<file path="config.mk">
export PLATFORM = asap7
export DESIGN_NAME = hazard_ctrl_flat
export DESIGN_NICKNAME = d
export VERILOG_FILES = /design/src/rtl/hazard_ctrl_if.sv /design/src/rtl/hazard_ctrl.sv /design/src/flat_wrapper.sv
export SDC_FILE = /design/constraint.sdc
export NUM_CORES = 1
export LEC_CHECK = 0
export ABC_AREA = 1
export BUFFER_PORTS_ARGS = -buffer_cell BUFx2_ASAP7_75t_R
export CAP_MARGIN = 40
export CORE_MARGIN = 2
export CORE_UTILIZATION = 44
export CORNER = TC
export DETAILED_ROUTE_END_ITERATION = 10
export GPL_TIMING_DRIVEN = 0
export PLACE_DENSITY = 0.71
export SYNTH_ARGS = -nofsm -noshare
export SYNTH_HDL_FRONTEND = slang
export SYNTH_SLANG_ARGS = --single-unit
export TNS_END_PERCENT = 50
</file>
<file path="constraint.sdc">
# times in ps, capacitances in fF
create_clock -name clk -period 320 [get_ports clk]
set_input_delay 64 -clock clk [delete_from_list [all_inputs] [get_ports clk]]
set_output_delay 64 -clock clk [all_outputs]
set_load 2 [all_outputs]
</file>
<file path="src/rtl/hazard_ctrl_if.sv">
// Hazard controller bundle.
// The "slave" modport is the hazard controller. It takes the pipeline's register
// addresses, the stage control flags and the data-memory handshake. It drives the
// stage stall/flush pairs, the EX forwarding selects and the status outputs
// (mem_err, stall_cnt). The "master" modport is the pipeline side of the same wires.
interface hazard_ctrl_if #(
  parameter int CNT_W = 32
);
  logic [4:0]       Rs1D, Rs2D;
  logic [1:0]       RegReadD;
  logic [4:0]       Rs1E, Rs2E;
  logic [1:0]       RegReadE;
  logic [4:0]       RdE;
  logic             MemToRegE;
  logic [4:0]       RdM, RdW;
  logic [2:0]       RegWriteM, RegWriteW;
  logic             BranchE, JalrE, JalD;
  logic             dmem_req, dmem_ack;

  logic             StallF, StallD, StallE, StallM, StallW;
  logic             FlushD, FlushE, FlushM, FlushW;
  logic [1:0]       Forward1E, Forward2E;
  logic             mem_err;
  logic [CNT_W-1:0] stall_cnt;

  modport slave (
    input  Rs1D, Rs2D, RegReadD, Rs1E, Rs2E, RegReadE, RdE, MemToRegE,
           RdM, RdW, RegWriteM, RegWriteW, BranchE, JalrE, JalD,
           dmem_req, dmem_ack,
    output StallF, StallD, StallE, StallM, StallW,
           FlushD, FlushE, FlushM, FlushW,
           Forward1E, Forward2E, mem_err, stall_cnt
  );

  modport master (
    output Rs1D, Rs2D, RegReadD, Rs1E, Rs2E, RegReadE, RdE, MemToRegE,
           RdM, RdW, RegWriteM, RegWriteW, BranchE, JalrE, JalD,
           dmem_req, dmem_ack,
    input  StallF, StallD, StallE, StallM, StallW,
           FlushD, FlushE, FlushM, FlushW,
           Forward1E, Forward2E, mem_err, stall_cnt
  );
endinterface

</file>
<file path="src/rtl/hazard_ctrl.sv">
// Pipeline hazard controller.
// This block resolves three kinds of hazard:
//   - load-use stalls;
//   - branch and jump flushes;
//   - multi-cycle data-memory waits. A wait that lasts too long ends in a
//     fatal timeout (HALT).
// It also drives the EX-stage operand forwarding selects. It counts the cycles
// in which ID is stalled.
// Ports:
//   clk  core clock. All state updates on the rising edge.
//   rst  synchronous, active-high reset. While it is high the pipeline drains
//        to bubbles.
//   hz   hazard_ctrl_if.slave. Pipeline inputs, stall/flush/forward outputs,
//        mem_err and stall_cnt.
module hazard_ctrl #(
  parameter int MEM_TIMEOUT = 256,
  parameter int CNT_W       = 32
) (
  input  logic           clk,
  input  logic           rst,
  hazard_ctrl_if.slave   hz
);

  localparam int WAIT_W = (MEM_TIMEOUT > 2) ? $clog2(MEM_TIMEOUT) : 1;

  typedef enum logic [1:0] {
    RUN   = 2'd0,
    MWAIT = 2'd1,
    HALT  = 2'd2
  } state_t;

  state_t              state, state_next;
  logic [WAIT_W-1:0]   wait_cnt, wait_cnt_next;
  logic                err_set;
  logic                memstall;
  logic                redirect;
  logic                load_use;
  logic                mem_err;
  logic [CNT_W-1:0]    stall_cnt;

  // MEM result has priority over WB because it is the younger write to the register.
  // x0 is hard-wired to zero, so it is never forwarded.
  function automatic logic [1:0] fwd_sel(
    input logic       used,
    input logic [4:0] rs,
    input logic [4:0] rd_m,
    input logic [2:0] wr_m,
    input logic [4:0] rd_w,
    input logic [2:0] wr_w
  );
    if (used && (wr_m != 3'd0) && (rd_m != 5'd0) && (rd_m == rs))
      return 2'b10;
    else if (used && (wr_w != 3'd0) && (rd_w != 5'd0) && (rd_w == rs))
      return 2'b01;
    else
      return 2'b00;
  endfunction

  // ---------------------------------------------------------------- state register
  // NOTE: sequential state uses non-blocking assignments, so every flop
  // samples pre-edge values and the result does not depend on process order.
  always_ff @(posedge clk) begin
    if (rst) begin
      state    <= RUN;
      wait_cnt <= '0;
    end else begin
      state    <= state_next;
      wait_cnt <= wait_cnt_next;
    end
  end

  // ---------------------------------------------------------------- next state
  // NOTE: every variable gets a default at the top, so no path leaves one
  // unassigned and no latch is inferred.
  always_comb begin
    state_next    = state;
    wait_cnt_next = wait_cnt;
    err_set       = 1'b0;
    case (state)
      RUN: begin
        if (hz.dmem_req && !hz.dmem_ack) begin
          state_next    = MWAIT;
          wait_cnt_next = WAIT_W'(1);
        end
      end
      MWAIT: begin
        if (hz.dmem_ack) begin
          state_next    = RUN;
          wait_cnt_next = '0;
        end else if (wait_cnt == WAIT_W'(MEM_TIMEOUT - 1)) begin
          state_next = HALT;
          err_set    = 1'b1;
        end else begin
          wait_cnt_next = wait_cnt + 1'b1;
        end
      end
      HALT:    state_next = HALT;  // only rst leaves HALT
      default: state_next = RUN;
    endcase
  end

  // ---------------------------------------------------------------- outputs
  // In MWAIT the access is still outstanding even if dmem_req has dropped.
  // Only dmem_ack ends the wait.
  assign memstall = ((state == RUN) && hz.dmem_req && !hz.dmem_ack) ||
                    ((state == MWAIT) && !hz.dmem_ack) ||
                    (state == HALT);

  assign redirect = hz.BranchE || hz.JalrE;
  assign load_use = hz.MemToRegE && (hz.RdE != 5'd0) &&
                    ((hz.RegReadD[1] && (hz.RdE == hz.Rs1D)) ||
                     (hz.RegReadD[0] && (hz.RdE == hz.Rs2D)));

  always_comb begin
    hz.StallF    = 1'b0;
    hz.StallD    = 1'b0;
    hz.StallE    = 1'b0;
    hz.StallM    = 1'b0;
    hz.StallW    = 1'b0;
    hz.FlushD    = 1'b0;
    hz.FlushE    = 1'b0;
    hz.FlushM    = 1'b0;
    hz.FlushW    = 1'b0;
    hz.Forward1E = fwd_sel(hz.RegReadE[1], hz.Rs1E, hz.RdM, hz.RegWriteM, hz.RdW, hz.RegWriteW);
    hz.Forward2E = fwd_sel(hz.RegReadE[0], hz.Rs2E, hz.RdM, hz.RegWriteM, hz.RdW, hz.RegWriteW);
    if (rst) begin
      hz.FlushD    = 1'b1;
      hz.FlushE    = 1'b1;
      hz.FlushM    = 1'b1;
      hz.FlushW    = 1'b1;
      hz.Forward1E = 2'b00;
      hz.Forward2E = 2'b00;
    end else if (memstall) begin
      // Freeze F..M. Feed a bubble into WB so the stalled MEM result is not
      // written twice. Redirects and load-use are re-evaluated after release.
      hz.StallF = 1'b1;
      hz.StallD = 1'b1;
      hz.StallE = 1'b1;
      hz.StallM = 1'b1;
      hz.FlushW = 1'b1;
    end else if (redirect) begin
      // A taken branch or jalr squashes ID, so a load-use in ID needs no stall.
      hz.FlushD = 1'b1;
      hz.FlushE = 1'b1;
    end else if (load_use) begin
      hz.StallF = 1'b1;
      hz.StallD = 1'b1;
      hz.FlushE = 1'b1;
    end else if (hz.JalD) begin
      hz.FlushD = 1'b1;
    end
  end

  // ---------------------------------------------------------------- status
  always_ff @(posedge clk) begin
    if (rst) begin
      mem_err   <= 1'b0;
      stall_cnt <= '0;
    end else begin
      if (err_set)
        mem_err <= 1'b1;
      if (hz.StallD && (stall_cnt != {CNT_W{1'b1}}))
        stall_cnt <= stall_cnt + 1'b1;
    end
  end

  assign hz.mem_err   = mem_err;
  assign hz.stall_cnt = stall_cnt;

endmodule

</file>
<file path="src/flat_wrapper.sv">
// flat-port wrapper written by rule: the top's interface ports become plain ports
module hazard_ctrl_flat 
#(
  parameter int MEM_TIMEOUT = 256,
  parameter int CNT_W       = 32
)
  (clk, rst, hz_Rs1D, hz_Rs2D, hz_RegReadD, hz_Rs1E, hz_Rs2E, hz_RegReadE, hz_RdE, hz_MemToRegE, hz_RdM, hz_RdW, hz_RegWriteM, hz_RegWriteW, hz_BranchE, hz_JalrE, hz_JalD, hz_dmem_req, hz_dmem_ack, hz_StallF, hz_StallD, hz_StallE, hz_StallM, hz_StallW, hz_FlushD, hz_FlushE, hz_FlushM, hz_FlushW, hz_Forward1E, hz_Forward2E, hz_mem_err, hz_stall_cnt);
  hazard_ctrl_if #(.CNT_W(CNT_W)) hz_i ();
  input  logic clk;
  input  logic rst;
  input wire logic [$bits(hz_i.Rs1D)-1:0] hz_Rs1D;
  input wire logic [$bits(hz_i.Rs2D)-1:0] hz_Rs2D;
  input wire logic [$bits(hz_i.RegReadD)-1:0] hz_RegReadD;
  input wire logic [$bits(hz_i.Rs1E)-1:0] hz_Rs1E;
  input wire logic [$bits(hz_i.Rs2E)-1:0] hz_Rs2E;
  input wire logic [$bits(hz_i.RegReadE)-1:0] hz_RegReadE;
  input wire logic [$bits(hz_i.RdE)-1:0] hz_RdE;
  input wire logic [$bits(hz_i.MemToRegE)-1:0] hz_MemToRegE;
  input wire logic [$bits(hz_i.RdM)-1:0] hz_RdM;
  input wire logic [$bits(hz_i.RdW)-1:0] hz_RdW;
  input wire logic [$bits(hz_i.RegWriteM)-1:0] hz_RegWriteM;
  input wire logic [$bits(hz_i.RegWriteW)-1:0] hz_RegWriteW;
  input wire logic [$bits(hz_i.BranchE)-1:0] hz_BranchE;
  input wire logic [$bits(hz_i.JalrE)-1:0] hz_JalrE;
  input wire logic [$bits(hz_i.JalD)-1:0] hz_JalD;
  input wire logic [$bits(hz_i.dmem_req)-1:0] hz_dmem_req;
  input wire logic [$bits(hz_i.dmem_ack)-1:0] hz_dmem_ack;
  output wire logic [$bits(hz_i.StallF)-1:0] hz_StallF;
  output wire logic [$bits(hz_i.StallD)-1:0] hz_StallD;
  output wire logic [$bits(hz_i.StallE)-1:0] hz_StallE;
  output wire logic [$bits(hz_i.StallM)-1:0] hz_StallM;
  output wire logic [$bits(hz_i.StallW)-1:0] hz_StallW;
  output wire logic [$bits(hz_i.FlushD)-1:0] hz_FlushD;
  output wire logic [$bits(hz_i.FlushE)-1:0] hz_FlushE;
  output wire logic [$bits(hz_i.FlushM)-1:0] hz_FlushM;
  output wire logic [$bits(hz_i.FlushW)-1:0] hz_FlushW;
  output wire logic [$bits(hz_i.Forward1E)-1:0] hz_Forward1E;
  output wire logic [$bits(hz_i.Forward2E)-1:0] hz_Forward2E;
  output wire logic [$bits(hz_i.mem_err)-1:0] hz_mem_err;
  output wire logic [$bits(hz_i.stall_cnt)-1:0] hz_stall_cnt;
  assign hz_i.Rs1D = hz_Rs1D;
  assign hz_i.Rs2D = hz_Rs2D;
  assign hz_i.RegReadD = hz_RegReadD;
  assign hz_i.Rs1E = hz_Rs1E;
  assign hz_i.Rs2E = hz_Rs2E;
  assign hz_i.RegReadE = hz_RegReadE;
  assign hz_i.RdE = hz_RdE;
  assign hz_i.MemToRegE = hz_MemToRegE;
  assign hz_i.RdM = hz_RdM;
  assign hz_i.RdW = hz_RdW;
  assign hz_i.RegWriteM = hz_RegWriteM;
  assign hz_i.RegWriteW = hz_RegWriteW;
  assign hz_i.BranchE = hz_BranchE;
  assign hz_i.JalrE = hz_JalrE;
  assign hz_i.JalD = hz_JalD;
  assign hz_i.dmem_req = hz_dmem_req;
  assign hz_i.dmem_ack = hz_dmem_ack;
  assign hz_StallF = hz_i.StallF;
  assign hz_StallD = hz_i.StallD;
  assign hz_StallE = hz_i.StallE;
  assign hz_StallM = hz_i.StallM;
  assign hz_StallW = hz_i.StallW;
  assign hz_FlushD = hz_i.FlushD;
  assign hz_FlushE = hz_i.FlushE;
  assign hz_FlushM = hz_i.FlushM;
  assign hz_FlushW = hz_i.FlushW;
  assign hz_Forward1E = hz_i.Forward1E;
  assign hz_Forward2E = hz_i.Forward2E;
  assign hz_mem_err = hz_i.mem_err;
  assign hz_stall_cnt = hz_i.stall_cnt;
  hazard_ctrl #(.MEM_TIMEOUT(MEM_TIMEOUT), .CNT_W(CNT_W)) u_core (.clk(clk), .rst(rst), .hz(hz_i));
endmodule
</file>
== After elaboration in Yosys (flattened, before gate mapping) ==
Index checks and enable logic that the tools add are counted.
Storage, ports and cells
  flip-flop bits (word level): 43
  ROM bits: 0
  output and inout bits: 46
  word-level logic and storage cells: 87
  bits in latches: 0
  bits in writable memories: 0
  memories kept: 0
Cells by class
  bitwise gates (word level): 0
  eq/ne operators: 13
  reduce and logical (&&, ||, !) cells: 35
  div/mod/pow operators: 0
  $add $sub $neg: 2
  $lt $le $gt $ge: 0
  shifts and indexed selects: 0
  multiply operators: 0
  mux-type cells: 33
Operators by type and width (number)
  $add A32 B1 Y32 const B: 1
  $ne A32 B32 Y1 const B: 1
  $eq A5 B5 Y1: 6
  $mux W8: 3
  $logic_and A1 B1 Y1: 21
  $mux W1: 21
  $pmux W8 S2: 1
  $reduce_bool A5 Y1: 3
  $mux W2: 7
  $add A8 B1 Y8 const B: 1
  $eq A8 B8 Y1 const B: 1
  $pmux W2 S3: 1
  $reduce_bool A3 Y1: 2
  $logic_or A1 B1 Y1: 4
  $ne A3 B2 Y1 const B: 1
  $ne A3 B3 Y1 const B: 1
  $reduce_and A3 Y1: 1
  $eq A2 B1 Y1 const B: 1
  $eq A2 B2 Y1 const B: 1
  $logic_not A2 Y1: 1
  $ne A2 B1 Y1 const B: 1
  $reduce_and A2 Y1: 1
  $reduce_bool A2 Y1: 1
  $logic_not A1 Y1: 1

== Depth between registers and ports, before layout ==
Gate-level depths: netlist of the first run.
  depth in word-level cells: 9
  mapped depth: 11

== Least setup slack after synthesis of the first run ==
OpenSTA, ideal clock, no wires.
  kind: input-to-output
  start: input port rst
  end: output port hz_FlushD
  path buffers: 3
  arrival: 263.8 ps
  required time: 256.0 ps
  setup slack: -7.8 ps
  stages on the path: 7
  cells stage by stage: BUFx2 -> INVx1 -> AND3x1 -> BUFx2 -> AOI21x1 -> BUFx2 -> OA21x2
Between the ends
  longest elaborated chain between the ends: 1
Ends and longest elaborated chain
  start: declaration: line flat_wrapper.sv:10  | input logic rst;
  $mux W1: line hazard_ctrl.sv:126  | if (rst) begin
  end: declaration: line flat_wrapper.sv:33  | output wire logic [$bits(hz_i.FlushD)-1:0] hz_FlushD;
No other way between the ends.

== Final worst setup path of the first run ==
  start: register u_core.state[0]
  end: output port hz_FlushD
Between the ends
  longest elaborated chain between the ends: 7
  elaborated cells between the ends (all ways): 10
Ends and longest elaborated chain
  start: declaration: line hazard_ctrl.sv:32  | state_t state, state_next;
  start signal: assignment: line hazard_ctrl.sv:67  | state <= state_next;
  $logic_not A2 Y1: line hazard_ctrl.sv:105  | assign memstall = ((state == RUN) && hz.dmem_req && !hz.dmem_ack) ||
  $logic_and A1 B1 Y1 (2 in a row): line hazard_ctrl.sv:105
  $logic_or A1 B1 Y1: line hazard_ctrl.sv:105
  $logic_or A1 B1 Y1 (*): line hazard_ctrl.sv:106  | ((state == MWAIT) && !hz.dmem_ack) ||
  $mux W1 (*): line hazard_ctrl.sv:133  | end else if (memstall) begin
  $mux W1 (*): line hazard_ctrl.sv:126
Mark *: on every way between the ends. The rest lies on a longest branch, timed or not.

==> flow_summary_export.csv, run 1 <==
group,metric,value,unit
clock_tree,cts_buffers,5,
pwr,clkPwrFrac,28.4,%
hold_path,hold_class,"in2reg",
logic_synthesis,ys_seq_area_share,23.9,%
sta,relSlewSlack,74.2,%
pwr,p_comb_share,27.1,%
route,routed_wl,1190,microns
sta,fmax,2880,MHz
clock_tree,cts_tree,"done",
finish,antenna_cells,0,
logic_synthesis,synth.avg_cell_area,0.116,sq um
sta,finalWorstSetupSlack,-26.8,ps
floorplanning,fp-row-count,39,
pwr,power_switching,0.108,mW
logic_synthesis,synthAdderAreaFrac,0,%
logic_synthesis,synth.top_cell.area_share,23.9,%
grt,grt_usage,6.29,%
sta,timing.final.crit_share,108,%
critical_path,critical_path_class,"reg2out",
logic_synthesis,synth_area_leaders,"DFFHQNx1, XOR2x2, NAND2x1, AOI21x1, OAI21x1",
floorplanning,dieArea,222,sq um
route,drtAntennaViolNets,0,
placed_design,io_buffers,96,
clock_tree,path_clk_slew,25,ps
placed_design,dp_slack,-49.8,ps
finish,num-nets-final,638,
sta,hold_viol,0,
pwr,cellPowerDensity,5550,nW/um^2
logic_synthesis,yosys.area.top_type,"DFFHQNx1",
logic_synthesis,async_flop_share,0,%
logic_synthesis,syn_inst,453,
route,drc,0,
pwr,p_sw_share,29.6,%
run,cap_violations,0,
sta,drv_slew,0,
logic_synthesis,synth_nets,506,
critical_path,worst_ep_required_time,256,ps
status,status,"finished with violations",
critical_path,crit_arrival,283,ps
sta,finClkSkew,5.16,ps
critical_path,startpoint,"u_core.state[0]",
placed_design,place_congestion,0.562,
pwr,power.total,0.366,mW
placed_design,place_hpwl,972,microns
route,drtIter0Drc,41,
sta,period_needed,347,ps
status,failed_checks,"setup timing",
finish,syn2layout_area_growth,25.9,%
floorplanning,coreArea,114,sq um
finish,drive_gt1_share,39.6,%
critical_path,path_max_fanout,3,
route,vias_per_cell,6.14,
grt,grt_pass1_wl,1890,microns
route,vias,4076,
logic_synthesis,synth_compound_area_share,22.4,%
pwr,leakagePower,62.4,nW
hold_path,min_from,"rst",
logic_synthesis,yosysWarnings,1,
grt,grt_pass1_vias,3909,
critical_path,critPathLaunchType,"flip-flop",
logic_synthesis,synth_xor_area_share,14.4,%
clock_tree,clock_sinks,43,
route,wl_per_cell,1.80,microns
clock_tree,clockBufferDepth,2,
logic_synthesis,synth_cell_types,27,
clock_tree,clock_latency,59,ps
route,dr.pass1.iters,3,
clock_tree,cts_root_buf,"BUFx4",
logic_synthesis,synth-simple-area-share,30.5,%
floorplanning,pin_count,99,
floorplanning,die_x,14.9,microns
logic_synthesis,synth_seq_cells,43,
floorplanning,die_y,14.9,microns
grt,grt_max_degree,14,
clock_tree,h-tree-depth,2,
finish,fillers,647,
sta,rsz0062_at_grt,"yes",
logic_synthesis,synth_comb_area_leader,"simple AND/OR/NAND/NOR gates",
pwr,p_int,0.258,mW
logic_synthesis,synthFlopType,"DFFHQNx1",
pwr,vdd_ir_drop_max,3.25,mV
grt,overflow,0,
critical_path,r2r_start,"u_core.hz.stall_cnt[5]",
logic_synthesis,netlist_area,52.4,sq um
sta,tightest_slew,82.7,ps
clock_tree,ctsHoldBuffers,0,
pwr,seqPwrFrac,44.5,%
sta,finalSetupViolCount,6,
critical_path,end_kind,"output port",
floorplanning,start_util,45.8,%
## metrics by stage
step                      instances  TNS, ps  util (%)  area (sq um)  hold slack, ps
after floorplan                 453    -91.0         -          52.4            67.2
after global placement          627     -975      54.0          61.7            66.0
after detailed placement        627    -1004      54.0          61.7            68.0
after CTS                       643    -78.2      55.9          63.9            56.8
after global routing            664     -149      57.7          65.9            58.6
final                           664    -92.9      57.7          65.9            58.3
## Yosys cell counts, types with 4 or more instances
cell	number
BUFx2	17
XNOR2x2	5
NOR3x1	4
INVx1	70
OR5x1	4
NOR2x1	42
DFFHQNx1	43
OR3x1	10
NAND3x1	5
XOR2x2	42
AOI21x1	44
AND3x1	12
OAI21x1	33
NAND2x1	67
AND2x2	13
AO21x1	12
OA21x2	8
## repair_timing
action | 4_1_cts | 5_1_grt
setup buffers | 9 | 20
endpoints found under the hold margin | 0 | 0
endpoints found under the setup margin | 37 | 36
pin swaps | 4 | 6
gates cloned | 0 | 2
resized for setup | 22 | 8
## area by class of cell
class	count	area, sq um	area share, %
multi-input cells	319	35.3	53.6
clock buffers	7	0.831	1.26
clock inverters	1	0.0729	0.111
plain buffers	18	1.62	2.45
inverters	70	3.13	4.75
flip-flops and latches	43	12.5	19.0
well taps	78	2.27	3.45
repair buffers	127	10.1	15.3
tie cells	1	0.0437	0.0663
## registers in the layout, indices dropped and copies added, names as in the netlist
signal,flops
u_core.wait_cnt,8
u_core.hz.stall_cnt,32
u_core.state,2
u_core.hz.mem_err,1
## final timing paths
kind	endpoint	slack (ps)	cells after the start
max	hz_FlushD	-27	8
max reg2reg	u_core.hz.stall_cnt[22]	14	11
min	u_core.state[1]	58	3
min reg2reg	u_core.hz.mem_err	68	2
## worst max-delay path, cell delays in order, from the launching register on
cell	delay [ps]
DFFHQNx1	64
INVx2	14
AOI21x1	15
NAND2x1	16
AND3x4	30
AOI21x1	22
BUFx6f	24
OA21x2	22
BUFx6f	17
## per-layer routing
layer / GRT usage [%] / wire length, microns
M7: 0 / 0
M6: 0 / 0
M5: 2.26 / 63
M4: 3.16 / 106
M3: 12.5 / 578
M2: 12.8 / 444
## power groups by stage
stage | clock network (mW) | registers, mW | logic, mW
floorplan | 0 | 0.170 | 0.0608
global placement | 0 | 0.170 | 0.0863
detailed placement | 0 | 0.170 | 0.0872
CTS | 0.105 | 0.163 | 0.0959
global route | 0.109 | 0.163 | 0.103
finish | 0.104 | 0.163 | 0.0993
## cell families after synthesis
family,Yosys count
XOR/XNOR,47
flip-flops,43
other,1
AND/OR/NAND/NOR,169
AO/OA/AOI/OAI,103
buffers and inverters,90
## layout by cell type (no fill, tap or decap), drive strengths merged, types with 4 or more instances in the layout
cell | Yosys | routed
AO21 | 12 | 12
OR5 | 4 | 4
OA21 | 8 | 8
BUF | 20 | 152
NAND2 | 69 | 69
AND2 | 13 | 13
DFFHQN | 43 | 43
XOR2 | 42 | 42
XNOR2 | 5 | 5
NAND3 | 5 | 5
NOR2 | 45 | 45
OR3 | 10 | 10
INV | 70 | 71
AOI21 | 44 | 44
NOR3 | 4 | 4
AND3 | 12 | 12
OAI21 | 33 | 33
Note: power is estimated with default switching activity, not from simulation.
==> inputs of run 2 (changes only) <==
--- a/config.mk
+++ b/config.mk
@@ -13,7 +13,7 @@
 export CORNER = TC
 export DETAILED_ROUTE_END_ITERATION = 10
 export GPL_TIMING_DRIVEN = 0
-export PLACE_DENSITY = 0.71
+export PLACE_DENSITY_LB_ADDON = 0.15
 export SYNTH_ARGS = -nofsm -noshare
 export SYNTH_HDL_FRONTEND = slang
 export SYNTH_SLANG_ARGS = --single-unit
==> run 2 against run 1 <==
Compared with the run above: the flow still finishes with violations (setup timing); sequential cell count did not move; largest cell class unchanged; largest power group unchanged; combinational power fell by 4.5%; final area fell by 0.80%; fmax fell by 0.20%; global-route usage rose by 0.075 points; first-iteration DRC count rose by 39%; count of clock-buffer cells in the layout rose by 1; die area did not move; clock power rose by 27%.
==> flow_summary_export.csv, run 2 (same netlist as run 1, synthesis figures left out) <==
group,metric,value,unit
status,status,"finished with violations",
status,failed_checks,"setup timing",
route,vias_per_cell,6.22,
route,drc,0,
finish,drive_gt1_share,39.0,%
critical_path,worst_ep_required_time,256,ps
pwr,power.total,0.390,mW
critical_path,crit_arrival,283,ps
finish,regMostFlops,"u_core.hz.stall_cnt",
grt,grt_pass1_vias,3888,
sta,timing.final.crit_share,109,%
finish,reg_top3,"u_core.hz.stall_cnt: 32 flops, u_core.wait_cnt: 8 flops, u_core.state: 2 flops",
floorplanning,fp-row-count,39,
pwr,power_switching,0.108,mW
pwr,vdd_ir_drop_max,3.68,mV
critical_path,cpPeakStageDelay,60,ps
clock_tree,cts_buffers,5,
clock_tree,h-tree-depth,2,
critical_path,cp.depth,7,
sta,drv_slew,0,
placed_design,io_buffers,96,
finish,layout_common_cells,"BUFx2, INVx1, NAND2x1",
sta,finalSetupViolCount,4,
floorplanning,coreArea,114,sq um
finish,final_util,57.2,%
pwr,cellPowerDensity,5960,nW/um^2
critical_path,reg2reg_slack,16,ps
pwr,seqPwrFrac,41.8,%
placed_design,place_congestion,0.559,
route,dr.pass1.iters,3,
finish,syn2layout_area_growth,24.9,%
grt,grt_usage,6.37,%
clock_tree,clock_latency,59,ps
finish,layout.area.seq,12.5,sq um
finish,fin_area,65.4,sq um
floorplanning,pin_count,99,
route,wl_per_cell,1.83,microns
critical_path,end_kind,"output port",
finish,largest_register_ffs,32,
pwr,clkPwrFrac,33.9,%
hold_path,worstHoldPathCells,3,
critical_path,cp_slowest_cell,"DFFHQNx1",
grt,grt_max_degree,14,
route,drtAntennaViolNets,0,
sta,period_needed,347,ps
floorplanning,die_y,14.9,microns
run,cap_violations,0,
clock_tree,clockBufferDepth,2,
sta,tightest_slew,80.3,ps
floorplanning,dieArea,222,sq um
critical_path,critPathLaunchType,"flip-flop",
sta,hold_viol,0,
finish,final_common_cell,"BUFx2",
floorplanning,die_x,14.9,microns
sta,finClkSkew,4.12,ps
sta,rsz0062_at_grt,"yes",
pwr,leakagePower,61.0,nW
critical_path,path_max_fanout,4,
placed_design,dp_slack,-52.6,ps
pwr,p_int,0.281,mW
clock_tree,cts_tree,"done",
grt,overflow,0,
sta,tns,-63.2,ps
clock_tree,path_clk_slew,25,ps
critical_path,cpLargestDelayFamily,"buffers and inverters",
sta,fmax,2880,MHz
grt,grt_pass1_wl,1900,microns
pwr,p_sw_share,27.8,%
floorplanning,start_util,45.8,%
pwr,p_comb_share,24.3,%
critical_path,critical_path_class,"reg2out",
finish,multi_input_area,35.4,sq um
placed_design,place_hpwl,972,microns
finish,fillers,656,
clock_tree,cts_root_buf,"BUFx4",
critical_path,worstRegToRegCells,10,
route,drtIter0Drc,57,
placed_design,placed_cell_area,61.7,sq um
finish,num-nets-final,632,
sta,relSlewSlack,74.9,%
critical_path,crit_chain,"BUFx3, AO21x1, AND3x2, AOI21x1, BUFx6f, OA21x2, BUFx2",
critical_path,cp.buffers_inverters,3,
route,vias,4091,
clock_tree,clock_sinks,43,
route,routed_wl,1200,microns
hold_path,hold_class,"in2reg",
finish,antenna_cells,0,
sta,finalWorstSetupSlack,-27.5,ps
-- run 2: timing repair --
item,CTS,global route
pin swaps,2,9
setup buffers,10,13
resized for setup,12,8
endpoints found under the setup margin,37,35
hold buffers,0,0
gates cloned,0,2
-- run 2: tightest hold or removal path: stages --
cell and delay, ps:
BUFx3 19, INVx3 14, OA21x2 19
-- run 2: final timing paths --
path                      startpoint                 endpoint
max                  u_core.state[0]                hz_FlushD
min                              rst        u_core.hz.mem_err
max reg2reg  u_core.hz.stall_cnt[11]  u_core.hz.stall_cnt[22]
min reg2reg  u_core.hz.stall_cnt[31]  u_core.hz.stall_cnt[31]
-- run 2: routing by layer --
metal	GRT usage, %	wire, microns	vias up
M1	-	-	1684
M2	12.8	440	2143
M3	12.9	595	198
M4	2.99	103	66
M5	2.29	64	0
M6	0	0	0
M7	0	0	-
-- run 2: area by class of cell --
class                           instances  area share [%]
Clock buffer                            8            1.87
Multi-Input combinational cell        319            54.1
Tie cell                                1          0.0669
Timing Repair Buffer                  121            14.0
Sequential cell                        43            19.2
Buffer                                 18            2.52
Inverter                               70            4.77
Tap cell                               78            3.48
-- run 2: power by group through the flow --
stage / clock network (mW) / registers, mW / logic (mW)
floorplan: 0 / 0.170 / 0.0608
global placement: 0 / 0.170 / 0.0868
detailed placement: 0 / 0.170 / 0.0874
CTS: 0.133 / 0.163 / 0.0941
global route: 0.138 / 0.163 / 0.0991
finish: 0.132 / 0.163 / 0.0948
-- run 2: metrics by stage --
stage	hold WS, ps	cells
global placement	66.3	627
floorplan	67.2	453
global route	42.1	658
CTS	50.6	644
finish	42.7	658
detailed placement	67.3	627
==> inputs of run 3 (changes only) <==
--- a/config.mk
+++ b/config.mk
@@ -11,9 +11,11 @@
 export CORE_MARGIN = 2
 export CORE_UTILIZATION = 44
 export CORNER = TC
+export CTS_CLUSTER_SIZE = 10
 export DETAILED_ROUTE_END_ITERATION = 10
 export GPL_TIMING_DRIVEN = 0
 export PLACE_DENSITY_LB_ADDON = 0.15
+export SKIP_CTS_REPAIR_TIMING = 1
 export SYNTH_ARGS = -nofsm -noshare
 export SYNTH_HDL_FRONTEND = slang
 export SYNTH_SLANG_ARGS = --single-unit
==> run 3 against run 2 <==
Compared with the run above: largest power group unchanged; the run still ends with setup timing unresolved; critical path type unchanged; sequential power is essentially flat; clock skew shrank 0.20 ps; worst hold slack gained 11 ps; register-to-register slack lost 3 ps; sequential cell count is the same; fmax shrank 4.9%; highest routed layer unchanged.
==> flow_summary_export.csv, run 3 (same netlist as run 1, synthesis figures left out) <==
group,metric,value,unit
sta,tightest_slew,80.1,ps
route,wl_per_cell,1.81,microns
sta,finalSetupViolCount,4,
sta,period_needed,365,ps
grt,use_m4,2.99,%
floorplanning,dieArea,222,sq um
grt,grt_pass1_vias,3821,
clock_tree,path_clk_slew,24,ps
grt,use_m2,12.8,%
finish,largest_register_ffs,32,
critical_path,worst_ep_required_time,256,ps
critical_path,critPathLaunchType,"flip-flop",
finish,reg_top3,"u_core.hz.stall_cnt: 32 flops, u_core.wait_cnt: 8 flops, u_core.state: 2 flops",
sta,finClkSkew,3.92,ps
route,vias,4059,
critical_path,worstRegToRegCells,10,
sta,finalWorstSetupSlack,-45.5,ps
route,routed_wl,1190,microns
sta,rsz0062_at_grt,"yes",
pwr,p_comb_share,24.6,%
critical_path,reg2reg_slack,13,ps
finish,antenna_cells,0,
grt,grt_most_used_layer,"M2",
pwr,p_sw_share,27.6,%
pwr,leakagePower,61.1,nW
floorplanning,fp-row-count,39,
sta,timing.final.crit_share,114,%
grt,grt_pass1_wl,1870,microns
clock_tree,cts_buffers,5,
grt,m3_usage,12.5,%
pwr,p_int,0.283,mW
status,failed_checks,"setup timing",
route,drc,0,
pwr,clkPwrFrac,33.6,%
pwr,seqPwrFrac,41.8,%
critical_path,crit_path_end,"hz_FlushD",
pwr,cellPowerDensity,5950,nW/um^2
floorplanning,pin_count,99,
critical_path,r2r_start,"u_core.hz.stall_cnt[0]",
finish,drive_gt1_share,39.2,%
clock_tree,h-tree-depth,2,
floorplanning,die_x,14.9,microns
finish,final_common_cell,"BUFx2",
critical_path,crit_arrival,301,ps
critical_path,path_max_fanout,7,
clock_tree,cts_tree,"done",
route,route.m4.wl,106,microns
route,m2_length,434,microns
sta,hold_viol,0,
run,cap_violations,0,
hold_path,hold_class,"in2reg",
clock_tree,clock_latency,58,ps
floorplanning,die_y,14.9,microns
critical_path,worst_r2r_endpoint,"u_core.hz.stall_cnt[26]",
clock_tree,clockBufferDepth,2,
sta,fmax,2740,MHz
finish,syn2layout_area_growth,25.3,%
finish,layout_common_cells,"BUFx2, INVx1, NAND2x1",
clock_tree,cts_root_buf,"BUFx4",
placed_design,place_hpwl,972,microns
route,vias_per_cell,6.18,
grt,grt_usage,6.27,%
sta,drv_slew,0,
critical_path,startpoint,"u_core.state[0]",
finish,final_util,57.4,%
sta,relSlewSlack,75.0,%
route,drtIter0Drc,53,
placed_design,place_congestion,0.559,
critical_path,end_kind,"output port",
route,drtAntennaViolNets,0,
grt,grt_max_degree,14,
route,dr.pass1.iters,2,
floorplanning,start_util,45.8,%
finish,fin_area,65.6,sq um
status,status,"finished with violations",
grt,overflow,0,
placed_design,io_buffers,96,
finish,num-nets-final,631,
clock_tree,clock_sinks,43,
route,route.m3.wl,587,microns
pwr,power_switching,0.108,mW
pwr,vdd_ir_drop_max,3.63,mV
critical_path,critical_path_class,"reg2out",
placed_design,placed_cell_area,61.7,sq um
floorplanning,coreArea,114,sq um
finish,regMostFlops,"u_core.hz.stall_cnt",
run 3: worst min-delay path by stage:
stage	from	end	slack, ps	depth (start not counted)
after detailed placement	u_core.hz.stall_cnt[31]	u_core.hz.stall_cnt[31]	67	3
after global routing	rst	u_core.state[1]	53	3
after floorplan	u_core.hz.stall_cnt[27]	u_core.hz.stall_cnt[27]	67	2
after CTS	hz_dmem_ack	u_core.wait_cnt[5]	60	4
after global placement	u_core.hz.stall_cnt[31]	u_core.hz.stall_cnt[31]	66	3
final	rst	u_core.wait_cnt[7]	53	3
run 3: worst max-delay path, cell delays in order (launching register included):
cell	delay, ps
DFFHQNx1	60
BUFx3	25
AO21x1	25
AND3x4	32
AOI21x1	34
BUFx6f	27
OA21x2	22
BUFx6f	17
run 3: layout make-up:
type	count	area, sq um
Clock buffer	8	1.22
Fill cell	661	48.7
Multi-Input combinational cell	319	35.6
Tie cell	1	0.0437
Inverter	70	3.11
Buffer	18	1.53
Timing Repair Buffer	120	9.32
Sequential cell	43	12.5
Tap cell	78	2.27
run 3: metal layers:
metal	vias up	part of all wire [%]
M7	-	0
M6	0	0
M5	0	5.3
M4	66	8.9
M3	199	49
M2	2112	36
M1	1682	-
run 3: power groups by stage:
stage / Sequential, mW / Clock (mW) / Combinational (mW)
final: 0.163 / 0.131 / 0.0961
after global routing: 0.163 / 0.138 / 0.101
after CTS: 0.163 / 0.133 / 0.0875
after detailed placement: 0.170 / 0 / 0.0874
after global placement: 0.170 / 0 / 0.0868
after floorplan: 0.170 / 0 / 0.0608
run 3: stage by stage:
step	setup TNS [ps]	hold WS, ps	setup slack, ps	instances	power, mW
final	-109	53.5	-45.5	657	0.391
after global routing	-167	53.4	-55.5	657	0.402
after CTS	-1296	59.7	-94.9	635	0.384
after detailed placement	-1078	67.3	-52.6	627	0.258
after global placement	-1067	66.3	-51.2	627	0.257
after floorplan	-91.0	67.2	-4.55	453	0.231
